[src/rtl/pipe_sched_pkg.sv]
// pipe_sched_pkg: shared FSM states and tag-width helper for the pipeline scheduler
package pipe_sched_pkg;
  typedef enum logic {IDLE, HOLD} state_e;
  function automatic int tag_w(input int n);
    return (n > 2) ? $clog2(n) : 1;
  endfunction
endpackage

[src/rtl/pipe_sched_rr_pick.sv]
// rr_pick: combinational round-robin pick of the first set request at or after ptr
module rr_pick #(
  parameter int N = 4,
  parameter int W = 2
) (
  input  logic [N-1:0] req,
  input  logic [W-1:0] ptr,
  output logic [W-1:0] idx,
  output logic         found
);
  int k;
  always_comb begin
    idx = '0;
    found = 1'b0;
    k = 0;
    for (int i = N - 1; i >= 0; i--) begin
      k = int'(ptr) + i;
      k = (k >= N) ? k - N : k;
      if (req[k[W-1:0]]) begin
        idx = W'(k);
        found = 1'b1;
      end
    end
  end
endmodule

[src/rtl/pipe_sched.sv]
// pipe_sched: round-robin burst scheduler sharing one pipeline, with credit limit and tag-routed results
module pipe_sched
  import pipe_sched_pkg::*;
#(
  parameter int N_REQ = 4,
  parameter int W_DATA = 32,
  parameter int MAX_BURST = 4,
  parameter int MAX_OUT = 8,
  localparam int W_TAG = tag_w(N_REQ)
) (
  input  logic                    i_clk,
  input  logic                    reset,
  input  logic [N_REQ-1:0]        i_req_valid,
  input  logic [N_REQ*W_DATA-1:0] i_req_data,
  output logic [N_REQ-1:0]        o_req_ready,
  input  logic                    i_pipe_stall,
  output logic                    o_pipe_valid,
  output logic [W_DATA-1:0]       o_pipe_data,
  output logic [W_TAG-1:0]        o_pipe_tag,
  input  logic                    i_rsp_valid,
  input  logic [W_TAG-1:0]        i_rsp_tag,
  input  logic [W_DATA-1:0]       i_rsp_data,
  output logic [N_REQ-1:0]        o_rsp_valid,
  output logic [W_DATA-1:0]       o_rsp_data,
  output logic                    o_busy
);
  localparam int W_CNT = $clog2(MAX_OUT + 1);
  localparam int W_BST = $clog2(MAX_BURST + 1);

  state_e                        state_q, state_d;
  logic [W_TAG-1:0]              owner_q, owner_d, rr_ptr_q, rr_ptr_d, eff_ptr, pick_idx, g;
  logic [W_BST-1:0]              burst_q, burst_d, burst_inc;
  logic [W_CNT-1:0]              out_cnt_q, out_cnt_d;
  logic                          pipe_valid_q, pipe_valid_d;
  logic [W_DATA-1:0]             pipe_data_q, pipe_data_d, rsp_data_q, rsp_data_d;
  logic [W_TAG-1:0]              pipe_tag_q, pipe_tag_d;
  logic [N_REQ-1:0]              rsp_valid_q, rsp_valid_d;
  logic                          pick_found, in_arb, fire, burst_done;
  logic [N_REQ-1:0][W_DATA-1:0]  req_data_a;

  function automatic logic [W_TAG-1:0] nxt(input logic [W_TAG-1:0] t);
    return (int'(t) == N_REQ - 1) ? '0 : t + 1'b1;
  endfunction

  assign req_data_a = i_req_data;
  // an owner dropping valid hands over to the next requester in the same cycle
  assign in_arb = (state_q == IDLE) | ~i_req_valid[owner_q];
  assign eff_ptr = (state_q == IDLE) ? rr_ptr_q : nxt(owner_q);

  rr_pick #(.N(N_REQ), .W(W_TAG)) u_pick (
    .req  (i_req_valid),
    .ptr  (eff_ptr),
    .idx  (pick_idx),
    .found(pick_found)
  );

  assign g = in_arb ? pick_idx : owner_q;
  assign fire = (in_arb ? pick_found : 1'b1) & ~i_pipe_stall & ((out_cnt_q < W_CNT'(MAX_OUT)) | i_rsp_valid);
  assign o_req_ready = fire ? N_REQ'(1) << g : '0;
  assign burst_inc = (in_arb ? '0 : burst_q) + 1'b1;
  assign burst_done = burst_inc == W_BST'(MAX_BURST);

  always_comb begin
    state_d = fire ? (burst_done ? IDLE : HOLD) : (in_arb ? IDLE : state_q);
    owner_d = fire ? g : owner_q;
    burst_d = fire ? burst_inc : burst_q;
    rr_ptr_d = fire ? (burst_done ? nxt(g) : rr_ptr_q) : (in_arb ? eff_ptr : rr_ptr_q);
    out_cnt_d = (fire & ~i_rsp_valid) ? out_cnt_q + 1'b1 :
                (~fire & i_rsp_valid & (out_cnt_q != '0)) ? out_cnt_q - 1'b1 : out_cnt_q;
    pipe_valid_d = fire;
    pipe_data_d = fire ? req_data_a[g] : pipe_data_q;
    pipe_tag_d = fire ? g : pipe_tag_q;
    rsp_valid_d = (i_rsp_valid & (int'(i_rsp_tag) < N_REQ)) ? N_REQ'(1) << i_rsp_tag : '0;
    rsp_data_d = i_rsp_valid ? i_rsp_data : rsp_data_q;
  end

  always_ff @(posedge i_clk) begin
    if (reset) begin
      state_q <= IDLE;
      owner_q <= '0;
      burst_q <= '0;
      rr_ptr_q <= '0;
      out_cnt_q <= '0;
      pipe_valid_q <= 1'b0;
      pipe_data_q <= '0;
      pipe_tag_q <= '0;
      rsp_valid_q <= '0;
      rsp_data_q <= '0;
    end else begin
      state_q <= state_d;
      owner_q <= owner_d;
      burst_q <= burst_d;
      rr_ptr_q <= rr_ptr_d;
      out_cnt_q <= out_cnt_d;
      pipe_valid_q <= pipe_valid_d;
      pipe_data_q <= pipe_data_d;
      pipe_tag_q <= pipe_tag_d;
      rsp_valid_q <= rsp_valid_d;
      rsp_data_q <= rsp_data_d;
    end
  end

  assign o_pipe_valid = pipe_valid_q;
  assign o_pipe_data = pipe_data_q;
  assign o_pipe_tag = pipe_tag_q;
  assign o_rsp_valid = rsp_valid_q;
  assign o_rsp_data = rsp_data_q;
  assign o_busy = out_cnt_q != '0;
endmodule

[config.mk]
export PLATFORM = ihp-sg13g2
export DESIGN_NAME = pipe_sched
export DESIGN_NICKNAME = d
export VERILOG_FILES = /design/src/rtl/pipe_sched_pkg.sv /design/src/rtl/pipe_sched_rr_pick.sv /design/src/rtl/pipe_sched.sv
export SDC_FILE = /design/constraint.sdc
export NUM_CORES = 1
export LEC_CHECK = 0
export ABC_AREA = 0
export BUFFER_PORTS_ARGS = -buffer_cell sg13g2_buf_2
export CELL_PAD_IN_SITES_DETAIL_PLACEMENT = 1
export CELL_PAD_IN_SITES_GLOBAL_PLACEMENT = 1
export CORE_UTILIZATION = 38
export CTS_CLUSTER_DIAMETER = 60
export CTS_CLUSTER_SIZE = 8
export DETAILED_ROUTE_END_ITERATION = 16
export PLACE_DENSITY_LB_ADDON = 0.1
export SETUP_SLACK_MARGIN = 0.1
export SLEW_MARGIN = 20
export SYNTH_ARGS = -nofsm -noshare
export SYNTH_HDL_FRONTEND = slang
export SYNTH_HIERARCHICAL = 1
export SYNTH_SLANG_ARGS = --single-unit
[constraint.sdc]
create_clock -name i_clk -period 2.7 [get_ports i_clk]
set_clock_uncertainty 0.05 [all_clocks]
set_input_delay 0.405 -clock i_clk [delete_from_list [all_inputs] [get_ports i_clk]]
set_output_delay 0.405 -clock i_clk [all_outputs]
set_load 0.05 [all_outputs]
[ihp-sg13g2_excerpts/config.mk]
# Excerpt of ihp-sg13g2/config.mk
# The design's config.mk overrides what is set with ?=.
export DONT_USE_CELLS += \
sg13g2_lgcp_1 \
sg13g2_sighold \
sg13g2_slgcp_1 \
sg13g2_dfrbp_2
export IO_PLACER_V ?= Metal2
export IO_PLACER_H ?= Metal3
export CORE_MARGIN ?= 17.5
export PLACE_DENSITY ?= 0.65
export MIN_ROUTING_LAYER    ?= Metal2
export MAX_ROUTING_LAYER    ?= Metal5
[ihp-sg13g2_excerpts/tech.lef]
# Excerpt of ihp-sg13g2/lef/sg13g2_tech.lef
LAYER Metal2
  TYPE ROUTING ;
  DIRECTION VERTICAL ;
  PITCH 0.48 ;
  WIDTH 0.20 ;
END Metal2
LAYER Metal3
  TYPE ROUTING ;
  DIRECTION HORIZONTAL ;
  PITCH 0.42 ;
  WIDTH 0.20 ;
END Metal3
LAYER Metal4
  TYPE ROUTING ;
  DIRECTION VERTICAL ;
  PITCH 0.48 ;
  WIDTH 0.20 ;
END Metal4
LAYER Metal5
  TYPE ROUTING ;
  DIRECTION HORIZONTAL ;
  PITCH 0.42 ;
  WIDTH 0.20 ;
END Metal5
# Excerpt of ihp-sg13g2/lef/sg13g2_stdcell.lef
SITE CoreSite
  CLASS CORE ;
  SIZE 0.48 BY 3.78 ;
END CoreSite
[ihp-sg13g2_excerpts/setRC.tcl]
# Excerpt of ihp-sg13g2/setRC.tcl
# Resistance in kohm and capacitance in pF, per um of wire. Final timing uses extracted values instead.
set_layer_rc -layer Metal2 -resistance 2.53519E-03 -capacitance 1.69121E-04
set_layer_rc -layer Metal3 -resistance 1.54329E-03 -capacitance 1.82832E-04
set_layer_rc -layer Metal4 -resistance 6.31424E-04 -capacitance 1.66454E-04
set_layer_rc -layer Metal5 -resistance 6.84051E-04 -capacitance 8.57431E-05
set_wire_rc -signal -resistance 2.07259E-03 -capacitance 1.73072E-04
set_wire_rc -clock -resistance 2.48603E-03 -capacitance 1.44812E-04
[ihp-sg13g2_excerpts/cells.lib]
/* An excerpt, not the whole library; the values are those that the flow read. It holds, for a
   selection of cell families, the type with the most total area after synthesis of the first run.
   Some cells of the worst setup path after layout of the first run are included. Delay tables are
   given for some arcs of that path. Everything else is left out. */
/* ihp-sg13g2/lib/sg13g2_stdcell_typ_1p20V_25C.lib */
library (sg13g2_stdcell_typ_1p20V_25C) {
  delay_model : table_lookup;
  capacitive_load_unit (1,pf);
  leakage_power_unit : "1pW";
  time_unit : "1ns";
  voltage_unit : "1V";
  nom_temperature : 25;
  nom_voltage : 1.2;
  operating_conditions (sg13g2_stdcell_typ_1p20V_25C) {
    process : 1;
    temperature : 25;
    voltage : 1.2;
  }
  lu_table_template (TIMING_DELAY_7x7ds1) {
    variable_1 : input_net_transition;
    variable_2 : total_output_net_capacitance;
  }
  cell (sg13g2_a21oi_1) {
    area : 9.072;
    pin (Y) {
      direction : "output";
      function : "!((A1*A2)+B1)";
      max_capacitance : 0.3;
      timing () {
        related_pin : "A2";
        timing_sense : negative_unate;
        timing_type : combinational;
        cell_fall (TIMING_DELAY_7x7ds1) {
          index_1 ("0.0186, 0.0966, 0.174, 0.3294, 0.6408, 1.263, 2.5074");
          index_2 ("0.001, 0.0234, 0.039, 0.0648, 0.108, 0.18, 0.3");
          values ( \
            "0.0437264, 0.138243, 0.202253, 0.307777, 0.484323, 0.777835, 1.26719", \
            "0.0725252, 0.175583, 0.240124, 0.345771, 0.522307, 0.816419, 1.30523", \
            "0.0914559, 0.207923, 0.275062, 0.381905, 0.558629, 0.85247, 1.34211", \
            "0.117786, 0.261257, 0.336195, 0.449849, 0.629933, 0.924408, 1.41415", \
            "0.153592, 0.344823, 0.436272, 0.566693, 0.762833, 1.06775, 1.55973", \
            "0.200996, 0.46861, 0.587389, 0.752247, 0.983912, 1.32493, 1.84301", \
            "0.265774, 0.637842, 0.805929, 1.027, 1.32473, 1.73945, 2.33171" \
          );
        }
      }
    }
    pin (A1) {
      direction : "input";
      capacitance : 0.00301392;
      rise_capacitance : 0.00298592;
      fall_capacitance : 0.00304192;
    }
    pin (A2) {
      direction : "input";
      capacitance : 0.00304949;
      rise_capacitance : 0.00309582;
      fall_capacitance : 0.00300316;
    }
    pin (B1) {
      direction : "input";
      capacitance : 0.00287829;
      rise_capacitance : 0.0029488;
      fall_capacitance : 0.00280779;
    }
  }
  cell (sg13g2_a221oi_1) {
    area : 14.5152;
    cell_leakage_power : 157.856;
    pin (Y) {
      direction : "output";
      function : "!((A1*A2)+(B1*B2)+C1)";
      max_capacitance : 0.3;
    }
    pin (A1) {
      direction : "input";
      capacitance : 0.00296655;
      rise_capacitance : 0.00294125;
      fall_capacitance : 0.00299185;
    }
    pin (A2) {
      direction : "input";
      capacitance : 0.00300247;
      rise_capacitance : 0.00305076;
      fall_capacitance : 0.00295419;
    }
    pin (B1) {
      direction : "input";
      capacitance : 0.00292453;
      rise_capacitance : 0.00291621;
      fall_capacitance : 0.00293285;
    }
    pin (B2) {
      direction : "input";
      capacitance : 0.00302059;
      rise_capacitance : 0.00308525;
      fall_capacitance : 0.00295594;
    }
    pin (C1) {
      direction : "input";
      capacitance : 0.0028559;
      rise_capacitance : 0.00293337;
      fall_capacitance : 0.00277843;
    }
  }
  cell (sg13g2_buf_1) {
    area : 7.2576;
    cell_leakage_power : 110.317;
    pin (X) {
      direction : "output";
      function : "A";
      max_capacitance : 0.3;
    }
    pin (A) {
      direction : "input";
      capacitance : 0.00226339;
      rise_capacitance : 0.00229273;
      fall_capacitance : 0.00223405;
    }
  }
  cell (sg13g2_dfrbpq_1) {
    area : 48.9888;
    cell_leakage_power : 510.516;
    pin (Q) {
      direction : "output";
      function : "IQ";
      max_capacitance : 0.3;
    }
    pin (CLK) {
      direction : "input";
      capacitance : 0.00276968;
      rise_capacitance : 0.00296935;
      fall_capacitance : 0.00253673;
    }
    pin (D) {
      direction : "input";
      capacitance : 0.00141962;
      rise_capacitance : 0.00140953;
      fall_capacitance : 0.00142972;
    }
    pin (RESET_B) {
      direction : "input";
      capacitance : 0.00508666;
      rise_capacitance : 0.00509659;
      fall_capacitance : 0.00507838;
    }
    ff (IQ,IQN) {
      clear : "RESET_B'";
      clocked_on : "CLK";
      next_state : "D";
    }
  }
  cell (sg13g2_mux2_1) {
    area : 18.144;
    cell_leakage_power : 246.339;
    pin (X) {
      direction : "output";
      function : "(!S*A0)+(S*A1)";
      max_capacitance : 0.3;
    }
    pin (A0) {
      direction : "input";
      capacitance : 0.00278055;
      rise_capacitance : 0.00282301;
      fall_capacitance : 0.00273808;
    }
    pin (A1) {
      direction : "input";
      capacitance : 0.00288461;
      rise_capacitance : 0.0029269;
      fall_capacitance : 0.00284232;
    }
    pin (S) {
      direction : "input";
      capacitance : 0.00505031;
      rise_capacitance : 0.00509659;
      fall_capacitance : 0.00500403;
    }
  }
  cell (sg13g2_nand2_1) {
    area : 7.2576;
    cell_leakage_power : 81.2456;
    pin (Y) {
      direction : "output";
      function : "!(A*B)";
      max_capacitance : 0.3;
    }
    pin (A) {
      direction : "input";
      capacitance : 0.00288593;
      rise_capacitance : 0.00292764;
      fall_capacitance : 0.00284422;
    }
    pin (B) {
      direction : "input";
      capacitance : 0.00297812;
      rise_capacitance : 0.00309603;
      fall_capacitance : 0.0028602;
    }
  }
  cell (sg13g2_nand2b_1) {
    area : 9.072;
    pin (Y) {
      direction : "output";
      function : "!(!A_N*B)";
      max_capacitance : 0.3;
      timing () {
        related_pin : "A_N";
        timing_sense : positive_unate;
        timing_type : combinational;
        cell_rise (TIMING_DELAY_7x7ds1) {
          index_1 ("0.0186, 0.0966, 0.174, 0.3294, 0.6408, 1.263, 2.5074");
          index_2 ("0.001, 0.0234, 0.039, 0.0648, 0.108, 0.18, 0.3");
          values ( \
            "0.0520899, 0.117563, 0.161084, 0.23316, 0.35317, 0.5536, 0.887144", \
            "0.0854411, 0.151485, 0.195193, 0.267197, 0.387421, 0.587662, 0.921631", \
            "0.106475, 0.173123, 0.216762, 0.288729, 0.409, 0.609352, 0.943071", \
            "0.136113, 0.205001, 0.248552, 0.320037, 0.440378, 0.640785, 0.97438", \
            "0.176159, 0.251246, 0.294552, 0.365985, 0.48575, 0.68581, 1.01954", \
            "0.230913, 0.318409, 0.361631, 0.432675, 0.552261, 0.75204, 1.08467", \
            "0.301708, 0.409804, 0.456663, 0.529058, 0.649462, 0.848381, 1.18183" \
          );
        }
      }
    }
    pin (A_N) {
      direction : "input";
      capacitance : 0.00224218;
      rise_capacitance : 0.0022721;
      fall_capacitance : 0.00221226;
    }
    pin (B) {
      direction : "input";
      capacitance : 0.00302537;
      rise_capacitance : 0.00314371;
      fall_capacitance : 0.00290704;
    }
  }
  cell (sg13g2_nor2_1) {
    area : 7.2576;
    pin (Y) {
      direction : "output";
      function : "!(A+B)";
      max_capacitance : 0.3;
      timing () {
        related_pin : "B";
        timing_sense : negative_unate;
        timing_type : combinational;
        cell_fall (TIMING_DELAY_7x7ds1) {
          index_1 ("0.0186, 0.0966, 0.174, 0.3294, 0.6408, 1.263, 2.5074");
          index_2 ("0.001, 0.0234, 0.039, 0.0648, 0.108, 0.18, 0.3");
          values ( \
            "0.0219387, 0.0737406, 0.108211, 0.165142, 0.260506, 0.419373, 0.68405", \
            "0.0431965, 0.119781, 0.157191, 0.215366, 0.310773, 0.469518, 0.734276", \
            "0.0545436, 0.154157, 0.198188, 0.261703, 0.359724, 0.518755, 0.783124", \
            "0.0688692, 0.205559, 0.262306, 0.339533, 0.449556, 0.615191, 0.880689", \
            "0.0873237, 0.280785, 0.358076, 0.459941, 0.597672, 0.790102, 1.0737", \
            "0.10902, 0.384406, 0.495475, 0.63532, 0.822689, 1.06863, 1.40788", \
            "0.131103, 0.515321, 0.67762, 0.882984, 1.14255, 1.48329, 1.92656" \
          );
        }
      }
    }
    pin (A) {
      direction : "input";
      capacitance : 0.00304068;
      rise_capacitance : 0.00301218;
      fall_capacitance : 0.00306918;
    }
    pin (B) {
      direction : "input";
      capacitance : 0.00291906;
      rise_capacitance : 0.00299277;
      fall_capacitance : 0.00284534;
    }
  }
}
== After elaboration in Yosys (flattened, before gate mapping) ==
Cells that the tools add are included.
Word-level totals
  word-level logic and storage cells: 94
  memories: 0
  bits in latches: 0
  register bits: 81
  memory bits (writable): 0
  bits of input ports: 170
  ROM bits: 0
  output and inout bits: 76
Operators by class
  order comparisons: 11
  div/mod/pow operators: 0
  bitwise operators: 12
  muxes and demuxes: 39
  add/sub/neg operators: 12
  eq/ne operators: 4
  reductions and logical operators: 5
  multiply operators: 0
  shifts and indexed selects: 2
Operator list (count)
  $bmux W32 S2: 1
  $mux W32: 1
  $mux W2: 15
  $lt A2 B3 Y1 const B: 6
  $mux W1: 13
  $mux W4: 3
  $bmux W1 S2: 5
  $ge A3 B3 Y1 const B: 3
  $shl A1 B2 Y4 const A: 2
  $sub A2 B1 Y2 const B: 4
  $add A2 B2 Y3 const B: 2
  $and A1 B1 Y1: 5
  $not A1 Y1: 5
  $add A2 B1 Y2 const B: 2
  $add A4 B1 Y4 const B: 1
  $eq A2 B1 Y1 const B: 2
  $lt A4 B4 Y1 const B: 1
  $reduce_bool A2 Y1: 2
  $reduce_bool A4 Y1: 1
  $sub A4 B1 Y4 const B: 1
  $add A2 B1 Y3 const B: 1
  $add A3 B1 Y3 const B: 1
  $eq A3 B3 Y1 const B: 1
  $ge A2 B3 Y1 const B: 1
  5 further kinds: 6

== Longest topological paths before layout ==
Gate-level depths: netlist of the first run.
  word-level depth: 20
  depth in mapped cells: 14
  gate-level depth less buffers: 11

== Cells and area by module ==
Netlist of the first run, hierarchy kept.
By module, submodules not included
  pipe_sched: cells each 617, area an instance 9311.3 µm², seq. area each 3968.1 µm², instances 1
  rr_pick: cells each 13, area an instance 134.3 µm², seq. area each 0.0 µm², instances 1

== Worst setup path before layout of the first run ==
OpenSTA, ideal clock, no wires.
  path kind: reg-to-output
  from: reg owner_q[1]
  to: out o_req_ready[3]
  cell stages (with the launch flop): 12
  slack: 0.256 ns
  arrival time: 1.989 ns
  path buffers: 3
  required time: 2.245 ns
  path through: dfrbpq_1 buf_4 xnor2_1 a21oi_1 o21ai_1 a221oi_1 inv_1 a21oi_1 buf_4 buf_4 inv_1 nor3_1
On the way
  elaborated cells on any way between the ends: 45
  those cells by class: 8 x add/sub; 4 x order compare; 1 x eq/ne; 1 x shift; 27 x mux; 4 x bitwise
RTL lines
  from (decl): line pipe_sched.sv:31  | logic [W_TAG-1:0] owner_q, owner_d, rr_ptr_q, rr_ptr_d, eff_ptr, pick_idx, g;
  from (signal assigned): line pipe_sched.sv:91  | owner_q <= owner_d;
  $add A2 B1 Y2 / $eq A2 B1 Y1 (equally long branches): line pipe_sched.sv:42  | return (int'(t) == N_REQ - 1) ? '0 : t + 1'b1;
  $mux W2 *: line pipe_sched.sv:42
  $mux W2 *: line pipe_sched.sv:48  | assign eff_ptr = (state_q == IDLE) ? rr_ptr_q : nxt(owner_q);
  net eff_ptr[1]: line pipe_sched.sv:31
  $add A2 B2 Y3: line pipe_sched_rr_pick.sv:17  | k = int'(ptr) + i;
  $ge A3 B3 Y1 / $sub A2 B1 Y2 (equally long branches): line pipe_sched_rr_pick.sv:18  | k = (k >= N) ? k - N : k;
  $mux W2: line pipe_sched_rr_pick.sv:18
  $bmux W1 S2: line pipe_sched_rr_pick.sv:19  | if (req[k[W-1:0]]) begin
  $mux W1 (implied by the code): line pipe_sched_rr_pick.sv:19
  $mux W2 (3 in a row): line pipe_sched_rr_pick.sv:19
  $mux W2 *: line pipe_sched_rr_pick.sv:19
  net pick_idx[1]: line pipe_sched.sv:31
  $mux W2 *: line pipe_sched.sv:57  | assign g = in_arb ? pick_idx : owner_q;
  $shl A1 B2 Y4 *: line pipe_sched.sv:59  | assign o_req_ready = fire ? N_REQ'(1) << g : '0;
  $mux W4 *: line pipe_sched.sv:59
  to (decl): line pipe_sched.sv:15  | output logic [N_REQ-1:0] o_req_ready,
The timed path passes the listed nets; every way through them passes the cells marked *. The select of a mux whose other input is x is not followed.

== Worst setup path in the final report of the first run ==
  from: reg state_q
  to: out o_req_ready[1]
On the way
  elaborated cells on any way between the ends: 40
  those cells by class: 7 x add/sub; 4 x order compare; 1 x shift; 24 x mux; 4 x bitwise
RTL lines
  from (decl): line pipe_sched.sv:30  | state_e state_q, state_d;
  from (signal assigned): line pipe_sched.sv:90  | state_q <= state_d;
  $mux W2 *: line pipe_sched.sv:48
  net eff_ptr[1]: line pipe_sched.sv:31
  $add A2 B2 Y3: line pipe_sched_rr_pick.sv:17
  $ge A3 B3 Y1 / $sub A2 B1 Y2 (equally long branches): line pipe_sched_rr_pick.sv:18
  $mux W2: line pipe_sched_rr_pick.sv:18
  $bmux W1 S2: line pipe_sched_rr_pick.sv:19
  $mux W1 (implied by the code): line pipe_sched_rr_pick.sv:19
  $mux W2 (3 in a row): line pipe_sched_rr_pick.sv:19
  $mux W2 *: line pipe_sched_rr_pick.sv:19
  net pick_idx[0]: line pipe_sched.sv:31
  $mux W2 *: line pipe_sched.sv:57
  $shl A1 B2 Y4 *: line pipe_sched.sv:59
  $mux W4 *: line pipe_sched.sv:59
Marks and branches as above.

== The excerpt's cells in the synthesized netlist of the first run ==
Instances and area
  dfrbpq_1: count 81, area of all instances 3968.1 µm²
  a221oi_1: count 70, area of all instances 1016.1 µm²
  nand2_1: count 139, area of all instances 1008.8 µm²
  mux2_1: count 36, area of all instances 653.2 µm²
  a21oi_1: count 42, area of all instances 381.0 µm²
  buf_1: count 43, area of all instances 312.1 µm²
  nor2_1: count 20, area of all instances 145.2 µm²
  nand2b_1: count 9, area of all instances 81.6 µm²
  other types (25): count 190, area of all instances 1879.6 µm²
  all cells: count 630, area of all instances 9445.6 µm²

== Worst setup path after layout of the first run, arc by arc ==
Loads are pin plus wire capacitance. Wire resistance can move a delay away from a plain table lookup.
Start of the path
  path kind: reg-to-output
  launch clock arrival: 0.2980 ns
Arc by arc
  dfrbpq_1: pins CLK -> Q, transitions rise -> rise, input wire delay 0.0000 ns, input transition 0.0307 ns, fanout 8, output load 0.0394 pF, cell delay 0.2717 ns, arrival at the output 0.5697 ns
  nor2_1: pins B -> Y, transitions rise -> fall, input wire delay 0.0006 ns, input transition 0.1649 ns, fanout 1, output load 0.0071 pF, cell delay 0.0795 ns, arrival at the output 0.6498 ns
  a21oi_2: pins B1 -> Y, transitions fall -> rise, input wire delay 0.0001 ns, input transition 0.0541 ns, fanout 8, output load 0.0351 pF, cell delay 0.1568 ns, arrival at the output 0.8066 ns
  nand2b_1: pins A_N -> Y, transitions rise -> rise, input wire delay 0.0003 ns, input transition 0.1679 ns, fanout 1, output load 0.0067 pF, cell delay 0.1218 ns, arrival at the output 0.9288 ns
  a21oi_1: pins A2 -> Y, transitions rise -> fall, input wire delay 0.0001 ns, input transition 0.0448 ns, fanout 1, output load 0.0046 pF, cell delay 0.0689 ns, arrival at the output 0.9977 ns
  a221oi_1: pins C1 -> Y, transitions fall -> rise, input wire delay 0.0000 ns, input transition 0.0525 ns, fanout 3, output load 0.0150 pF, cell delay 0.1782 ns, arrival at the output 1.1760 ns
  nand2b_1: pins B -> Y, transitions rise -> fall, input wire delay 0.0000 ns, input transition 0.2447 ns, fanout 3, output load 0.0134 pF, cell delay 0.1603 ns, arrival at the output 1.3364 ns
  o21ai_1: pins A2 -> Y, transitions fall -> rise, input wire delay 0.0001 ns, input transition 0.1153 ns, fanout 2, output load 0.0091 pF, cell delay 0.1536 ns, arrival at the output 1.4901 ns
  nand3_1: pins C -> Y, transitions rise -> fall, input wire delay 0.0000 ns, input transition 0.1309 ns, fanout 1, output load 0.0035 pF, cell delay 0.1066 ns, arrival at the output 1.5967 ns
  nand3_1: pins B -> Y, transitions fall -> rise, input wire delay 0.0000 ns, input transition 0.0636 ns, fanout 2, output load 0.0131 pF, cell delay 0.0847 ns, arrival at the output 1.6814 ns
  nand2b_1: pins B -> Y, transitions rise -> fall, input wire delay 0.0001 ns, input transition 0.0738 ns, fanout 2, output load 0.0074 pF, cell delay 0.0839 ns, arrival at the output 1.7654 ns
  inv_1: pins A -> Y, transitions fall -> rise, input wire delay 0.0000 ns, input transition 0.0595 ns, fanout 1, output load 0.0037 pF, cell delay 0.0400 ns, arrival at the output 1.8054 ns
  buf_2: pins A -> X, transitions rise -> rise, input wire delay 0.0000 ns, input transition 0.0308 ns, fanout 1, output load 0.0522 pF, cell delay 0.1393 ns, arrival at the output 1.9448 ns
At the end point
  arrival time: 1.9456 ns
  required time: 2.2450 ns
  slack: 0.2994 ns

==> results.json, run 1 <==
{
  "antenna_found_initial": 0,
  "fin_nets": 1162,
  "cts_buffer_depth": 2,
  "cp-start-kind": "flop",
  "gr-total-overflow": 0,
  "r2r-end": "o_pipe_data[21]",
  "ys.warnings.count": 4,
  "num_rows": 41,
  "p_per_area_nw_per_um2": 300.3,
  "cp.arrival_ps": 1950,
  "cp.required_ps": 2250,
  "finalHoldViolations": 0,
  "final.min_clock_period_ps": 2401,
  "cpLargestDelayFamily": "simple AND/OR/NAND/NOR gates",
  "io-pin-count": 246,
  "setup-tns-final_ps": 0,
  "place_congestion": 0.5643,
  "drv_slew": 0,
  "hold-path-cell-count": 2,
  "drc_errors": 0,
  "maxSlewHeadroom": 0.7946,
  "cts_made_buffers": 17,
  "htreeDepth": 4,
  "p_leak_nw": 674.8,
  "grt_pass1_vias": 6161,
  "synth_top_cell_by_area": "dfrbpq_1",
  "drive_above_1_share": 0.2746,
  "drv_fanout": 1,
  "coreArea_um2": 24330,
  "failed_checks": "fanout limit",
  "viasPerCell": 5.499,
  "setup_violations": 0,
  "die-area_um2": 37120,
  "clkSinkCount": 81,
  "synth_top_area_share": 0.4201,
  "cpMostUsedCell": "nand2b_1",
  "ant_nets": 0,
  "ys_ff_latch": 81,
  "worstSetupPathType": "flop to output pin",
  "fin_ws_ps": 299.4,
  "grt_max_degree": 17,
  "detail_route.first_pass.iterations": 4,
  "num_antenna_cells": 0,
  "vias": 5526,
  "hpwl_um": 23820,
  "slowest_stage": "dfrbpq_1",
  "ir_drop_mv": 5.355,
  "area_delta_synth_final_pct": 38.61,
  "die_y_um": 192.7,
  "path_buf_inv": 2,
  "clk_pin_slew_worst_paths_ps": 30,
  "finalWirelength_um": 28500,
  "holdWs_ps": 186.5,
  "grt_use_total": 0.1020,
  "top_layer_used": "Metal4",
  "seqCellArea_um2": 3968,
  "status": "finished with violations",
  "die_w_um": 192.7,
  "holdCritPathClass": "input port to flop",
  "rrSetupSlack_ps": 300,
  "reg2reg_depth": 14,
  "power_mw": 3.932,
  "cap_viol_max_count": 0,
  "r2r-start": "state_q",
  "start_util": 0.3883,
  "worstHoldEndpoint": "o_rsp_valid[1]",
  "cts_tree": "built",
  "wl_metal4_um": 826,
  "rsz0062_at_grt": "false",
  "clk_latency_ps": 300,
  "avgSynthCellArea_um2": 14.99,
  "min_from": "i_rsp_tag[1]",
  "grt_pass1_wl_um": 43040,
  "yosysSeqAreaShare": 0.4201,
  "multiInputGateArea_um2": 4656,
  "end_kind": "output pin",
  "crit_chain": "nor2_1 > a21oi_2 > nand2b_1 > a21oi_1 > a221oi_1 > nand2b_1 > o21ai_1 > nand3_1 > nand3_1 > nand2b_1 > inv_1 > buf_2",
  "fmax_ghz": 0.4166,
  "tightest_slew_ps": 515.1,
  "cp_max_fo": 8,
  "wl_per_cell_um": 28.36,
  "tap-cell-count": 0,
  "wl_metal3_um": 12490,
  "synth_area_leaders": "dfrbpq_1 42%, a221oi_1 11%, nand2_1 11%, mux2_1 6.9%, a21o_1 4.8%",
  "place_ws_ps": 253.5,
  "max_stage_delay_ps": 270,
  "synth_cell_types": 33,
  "drt_iter0_drc": 336,
  "period_share": 0.8891,
  "cts_root_buf": "buf_8",
  "syn_area_um2": 9446,
  "synthCells": 630,
  "n_fill_cell": 1783,
  "io_buffers": 245,
  "metal2_length_um": 15190
}
through the flow:
stage          instance area [um2]  cells    util
3_3_place_gp                 12230    971  0.5029
4_1_cts                      13070   1004  0.5374
5_1_grt                      13090   1005  0.5382
6_report                     13090   1005  0.5382
3_5_place_dp                 12230    971  0.5029
2_1_floorplan                10030    710       -
what timing repair did:
action,CTS,global route
setup buffers,1,1
endpoints found under the setup margin,1,10
hold buffers,0,0
pin swaps,1,1
resized for setup,0,3
report_power, final:
part | total (mW) | internal, mW | switching (mW)
registers | 1.77 | 1.74 | 0.0350
logic | 0.822 | 0.318 | 0.505
clock network | 1.34 | 0.903 | 0.432
total | 3.93 | 2.96 | 0.972
worst max-delay path by stage:
stage	start	end	cells after the start
after global routing	state_q	o_pipe_data[22]	14
final	state_q	o_req_ready[1]	12
after detailed placement	owner_q[0]	o_req_ready[1]	12
after floorplan	owner_q[1]	o_req_ready[3]	11
after CTS	owner_q[0]	o_req_ready[3]	11
after global placement	owner_q[0]	o_req_ready[1]	12
layer usage:
layer	up-vias	track usage
Metal1	2949	-
Metal2	2489	0.2537
Metal4	0	0.006730
Metal5	-	0
Metal3	88	0.1578
worst reg2reg max path, stage delays in order (launching register included):
cell      delay (ps)
dfrbpq_1         270
nor2_1            80
a21oi_2          160
nand2b_1         120
a21oi_1           70
a221oi_1         180
nand2b_1         160
o21ai_1          150
nand3_1          110
nand3_1           80
buf_1            180
buf_1            190
buf_1            210
nand2_1           90
a221oi_1         150
layout by cell type, fill, tap and decap left out, drive strengths merged:
cell	instances
and3	1
nand2b	9
and4	1
nand3b	3
nand4	2
xor2	1
nor3	7
and2	5
or2	2
inv	59
buf	341
nand3	39
xnor2	1
mux2	37
nand2	139
a21o	36
tiehi	81
a21oi	43
nor2b	7
or4	2
nor2	21
o21ai	12
a22oi	4
or3	1
a221oi	70
dfrbpq	81
area by class of cell:
type,instances,area share
multi-input combinational,443,0.3556
sequential,81,0.3031
timing repair buffer,324,0.2147
clock buffer,17,0.05723
tie,81,0.04490
inverter,44,0.01829
clock inverter,15,0.006236
flip-flops by register name, indices dropped and copies added (netlist names):
| signal | count |
|---|---|
| burst_q | 3 |
| o_rsp_valid | 4 |
| o_rsp_data | 32 |
| rr_ptr_q | 2 |
| o_pipe_data | 32 |
| out_cnt_q | 4 |
| state_q | 1 |
| owner_q | 2 |
| o_pipe_valid | 1 |
cell families after synthesis:
logic type	Yosys count	synth area share
other	1	0.0007684
muxes	37	0.07127
and+or+nand+nor	239	0.2034
DFF	81	0.4201
buffers and inverters	105	0.08740
xor gates and xnor gates	2	0.003073
AOI/OAI and AO/OA	165	0.2140
synthesized netlist by cell type:
| master | instances |
|---|---|
| or3_1 | 1 |
| buf_2 | 6 |
| a21oi_1 | 42 |
| dfrbpq_1 | 81 |
| and4_1 | 1 |
| o21ai_1 | 12 |
| inv_1 | 44 |
| xnor2_1 | 1 |
| buf_4 | 7 |
| and3_1 | 1 |
| a221oi_1 | 70 |
| or2_1 | 2 |
| or4_2 | 1 |
| buf_1 | 43 |
| nand2_1 | 139 |
| nor3_1 | 7 |
| nand3b_1 | 3 |
| nor2b_1 | 7 |
| nand3_1 | 39 |
| a21oi_2 | 1 |
| xor2_1 | 1 |
| a22oi_1 | 4 |
| nand4_1 | 2 |
| and2_1 | 5 |
| mux2_2 | 1 |
| buf_8 | 5 |
| tiehi | 1 |
| nor2_1 | 20 |
| or4_1 | 1 |
| nand2b_1 | 9 |
| nor2_2 | 1 |
| a21o_1 | 36 |
| mux2_1 | 36 |
Note: power is estimated with default switching activity, not from simulation.
==> inputs of run 2 (changes only) <==
Settings changed: ABC_CLOCK_PERIOD_IN_PS set to 3100, CORE_UTILIZATION 38 to 41, PLACE_DENSITY set to 0.93, PLACE_DENSITY_LB_ADDON 0.1 to unset.
Clock period 2.7 ns to 3.1 ns, I/O delays scaled along.
==> results.json, run 2 (same netlist as run 1, synthesis figures left out) <==
{
  "cp.required_ps": 2580,
  "worstSetupPathType": "flop to output pin",
  "p_per_area_nw_per_um2": 261.8,
  "failed_checks": "fanout limit",
  "final.min_clock_period_ps": 2641,
  "rsz0062_at_grt": "false",
  "ant_nets": 0,
  "reg2reg_depth": 14,
  "final_cell_area_um2": 13080,
  "cpMostUsedCell": "inv_1",
  "ir_drop_mv": 7.259,
  "setup_violations": 0,
  "placed_area_um2": 12220,
  "die-area_um2": 34890,
  "layout_common_cells": "246 x buf_2, 139 x nand2_1, 81 x dfrbpq_1, 81 x tiehi, 79 x buf_1",
  "drv_slew": 0,
  "slowest_stage": "a221oi_1",
  "detail_route.first_pass.iterations": 4,
  "grt_use_total": 0.1092,
  "power_mw": 3.424,
  "r2r-start": "state_q",
  "finalHoldViolations": 0,
  "wl_per_cell_um": 28.83,
  "clk_pin_slew_worst_paths_ps": 30,
  "r2r-end": "o_pipe_data[23]",
  "crit_chain": "buf_1 > a21oi_1 > inv_1 > o21ai_1 > a221oi_1 > inv_1 > a21oi_2 > buf_2 > inv_1 > nor3_1 > buf_2",
  "num_antenna_cells": 0,
  "n_fill_cell": 1615,
  "num_rows": 39,
  "finalWirelength_um": 29010,
  "crit_start": "owner_q[0]",
  "cts_tree": "built",
  "cts_made_buffers": 17,
  "vias": 5703,
  "drc_errors": 0,
  "cts_root_buf": "buf_8",
  "fmax_ghz": 0.3787,
  "drive_above_1_share": 0.2664,
  "htreeDepth": 4,
  "drt_iter0_drc": 375,
  "io_buffers": 245,
  "area_delta_synth_final_pct": 38.49,
  "cts_buffer_depth": 2,
  "holdCritPathClass": "flop to flop",
  "fin_nets": 1163,
  "tap-cell-count": 0,
  "layout_commonest_cell": "buf_2",
  "final_util": 0.5869,
  "start_util": 0.4238,
  "clkSinkCount": 81,
  "io-pin-count": 246,
  "clk_latency_ps": 300,
  "rrSetupSlack_ps": 600,
  "maxSlewHeadroom": 0.7742,
  "drv_fanout": 1,
  "period_share": 0.8518,
  "viasPerCell": 5.669,
  "cp.arrival_ps": 2130,
  "max_stage_delay_ps": 250,
  "antenna_found_initial": 0,
  "die_w_um": 186.8,
  "die_y_um": 186.8,
  "endpoint": "o_req_ready[3]",
  "setup-tns-final_ps": 0,
  "grt_pass1_wl_um": 43400,
  "grt_max_degree": 17,
  "place_congestion": 0.5929,
  "cp_max_fo": 8,
  "gr-total-overflow": 0,
  "p_leak_nw": 542.6,
  "cp-start-kind": "flop",
  "status": "finished with violations",
  "end_kind": "output pin",
  "grt_pass1_vias": 6209,
  "tightest_slew_ps": 566.2,
  "cap_viol_max_count": 0,
  "coreArea_um2": 22290,
  "hpwl_um": 24050
}
run 2: cell count changes in the layout (fill, tap and decap cells not counted):
| cell | change |
|---|---|
| a21oi_1 | +1 |
| buf_1 | +8 |
| buf_2 | -7 |
| a21oi_2 | -1 |
run 2: layout make-up:
type                    count  area (um2)  area share
clock inverters            15       81.65    0.006241
inverters                  44       239.5     0.01831
repair buffers            325        2805      0.2144
tie cells                  81       587.9     0.04494
flip-flops and latches     81        3968      0.3033
multi-input cells         443        4650      0.3555
clock buffers              17       749.3     0.05728
run 2: worst min path at each step:
stage	start	end	cells after the start
floorplan	rr_ptr_q[1]	rr_ptr_q[1]	2
global placement	o_pipe_data[30]	o_pipe_data[30]	2
detailed placement	o_pipe_data[10]	o_pipe_data[10]	2
CTS	i_rsp_tag[1]	o_rsp_valid[1]	2
global route	i_rsp_tag[1]	o_rsp_valid[1]	2
finish	o_pipe_data[2]	o_pipe_data[2]	2
run 2: critical path: cells and delay by family (launching register included):
kind                   cells  cell delay [ps]
buffers and inverters      6              830
AO/OA/AOI/OAI              4              690
flip-flops                 1              190
AND/OR/NAND/NOR            1              110
run 2: per-layer routing:
layer | wire length [um] | vias to the layer above | track usage
Metal1 | - | 2950 | -
Metal2 | 14800 | 2648 | 0.2627
Metal3 | 13630 | 105 | 0.1802
Metal4 | 578 | 0 | 0.002188
Metal5 | 0 | - | 0
run 2: timing repair:
action / 4_1_cts / 5_1_grt
setup endpoints to repair: 0 / 2
gates resized for setup: 0 / 1
hold endpoints to repair: 0 / 0
hold buffers: 0 / 0
setup buffers: 0 / 3
run 2: stage by stage:
| step | setup slack [ps] | instances | hold WS (ps) |
|---|---|---|---|
| after floorplan | 595.8 | 710 | 232.4 |
| after global placement | 742.6 | 971 | 240.2 |
| after detailed placement | 584.8 | 971 | 245.6 |
| after CTS | 322.0 | 1003 | 240.7 |
| after global routing | 212.9 | 1006 | 233.3 |
| final | 459.3 | 1006 | 254.1 |
run 2: power by group:
| part | internal, mW | switching (mW) |
|---|---|---|
| clock | 0.787 | 0.369 |
| combinational | 0.276 | 0.449 |
| sequential | 1.51 | 0.0290 |
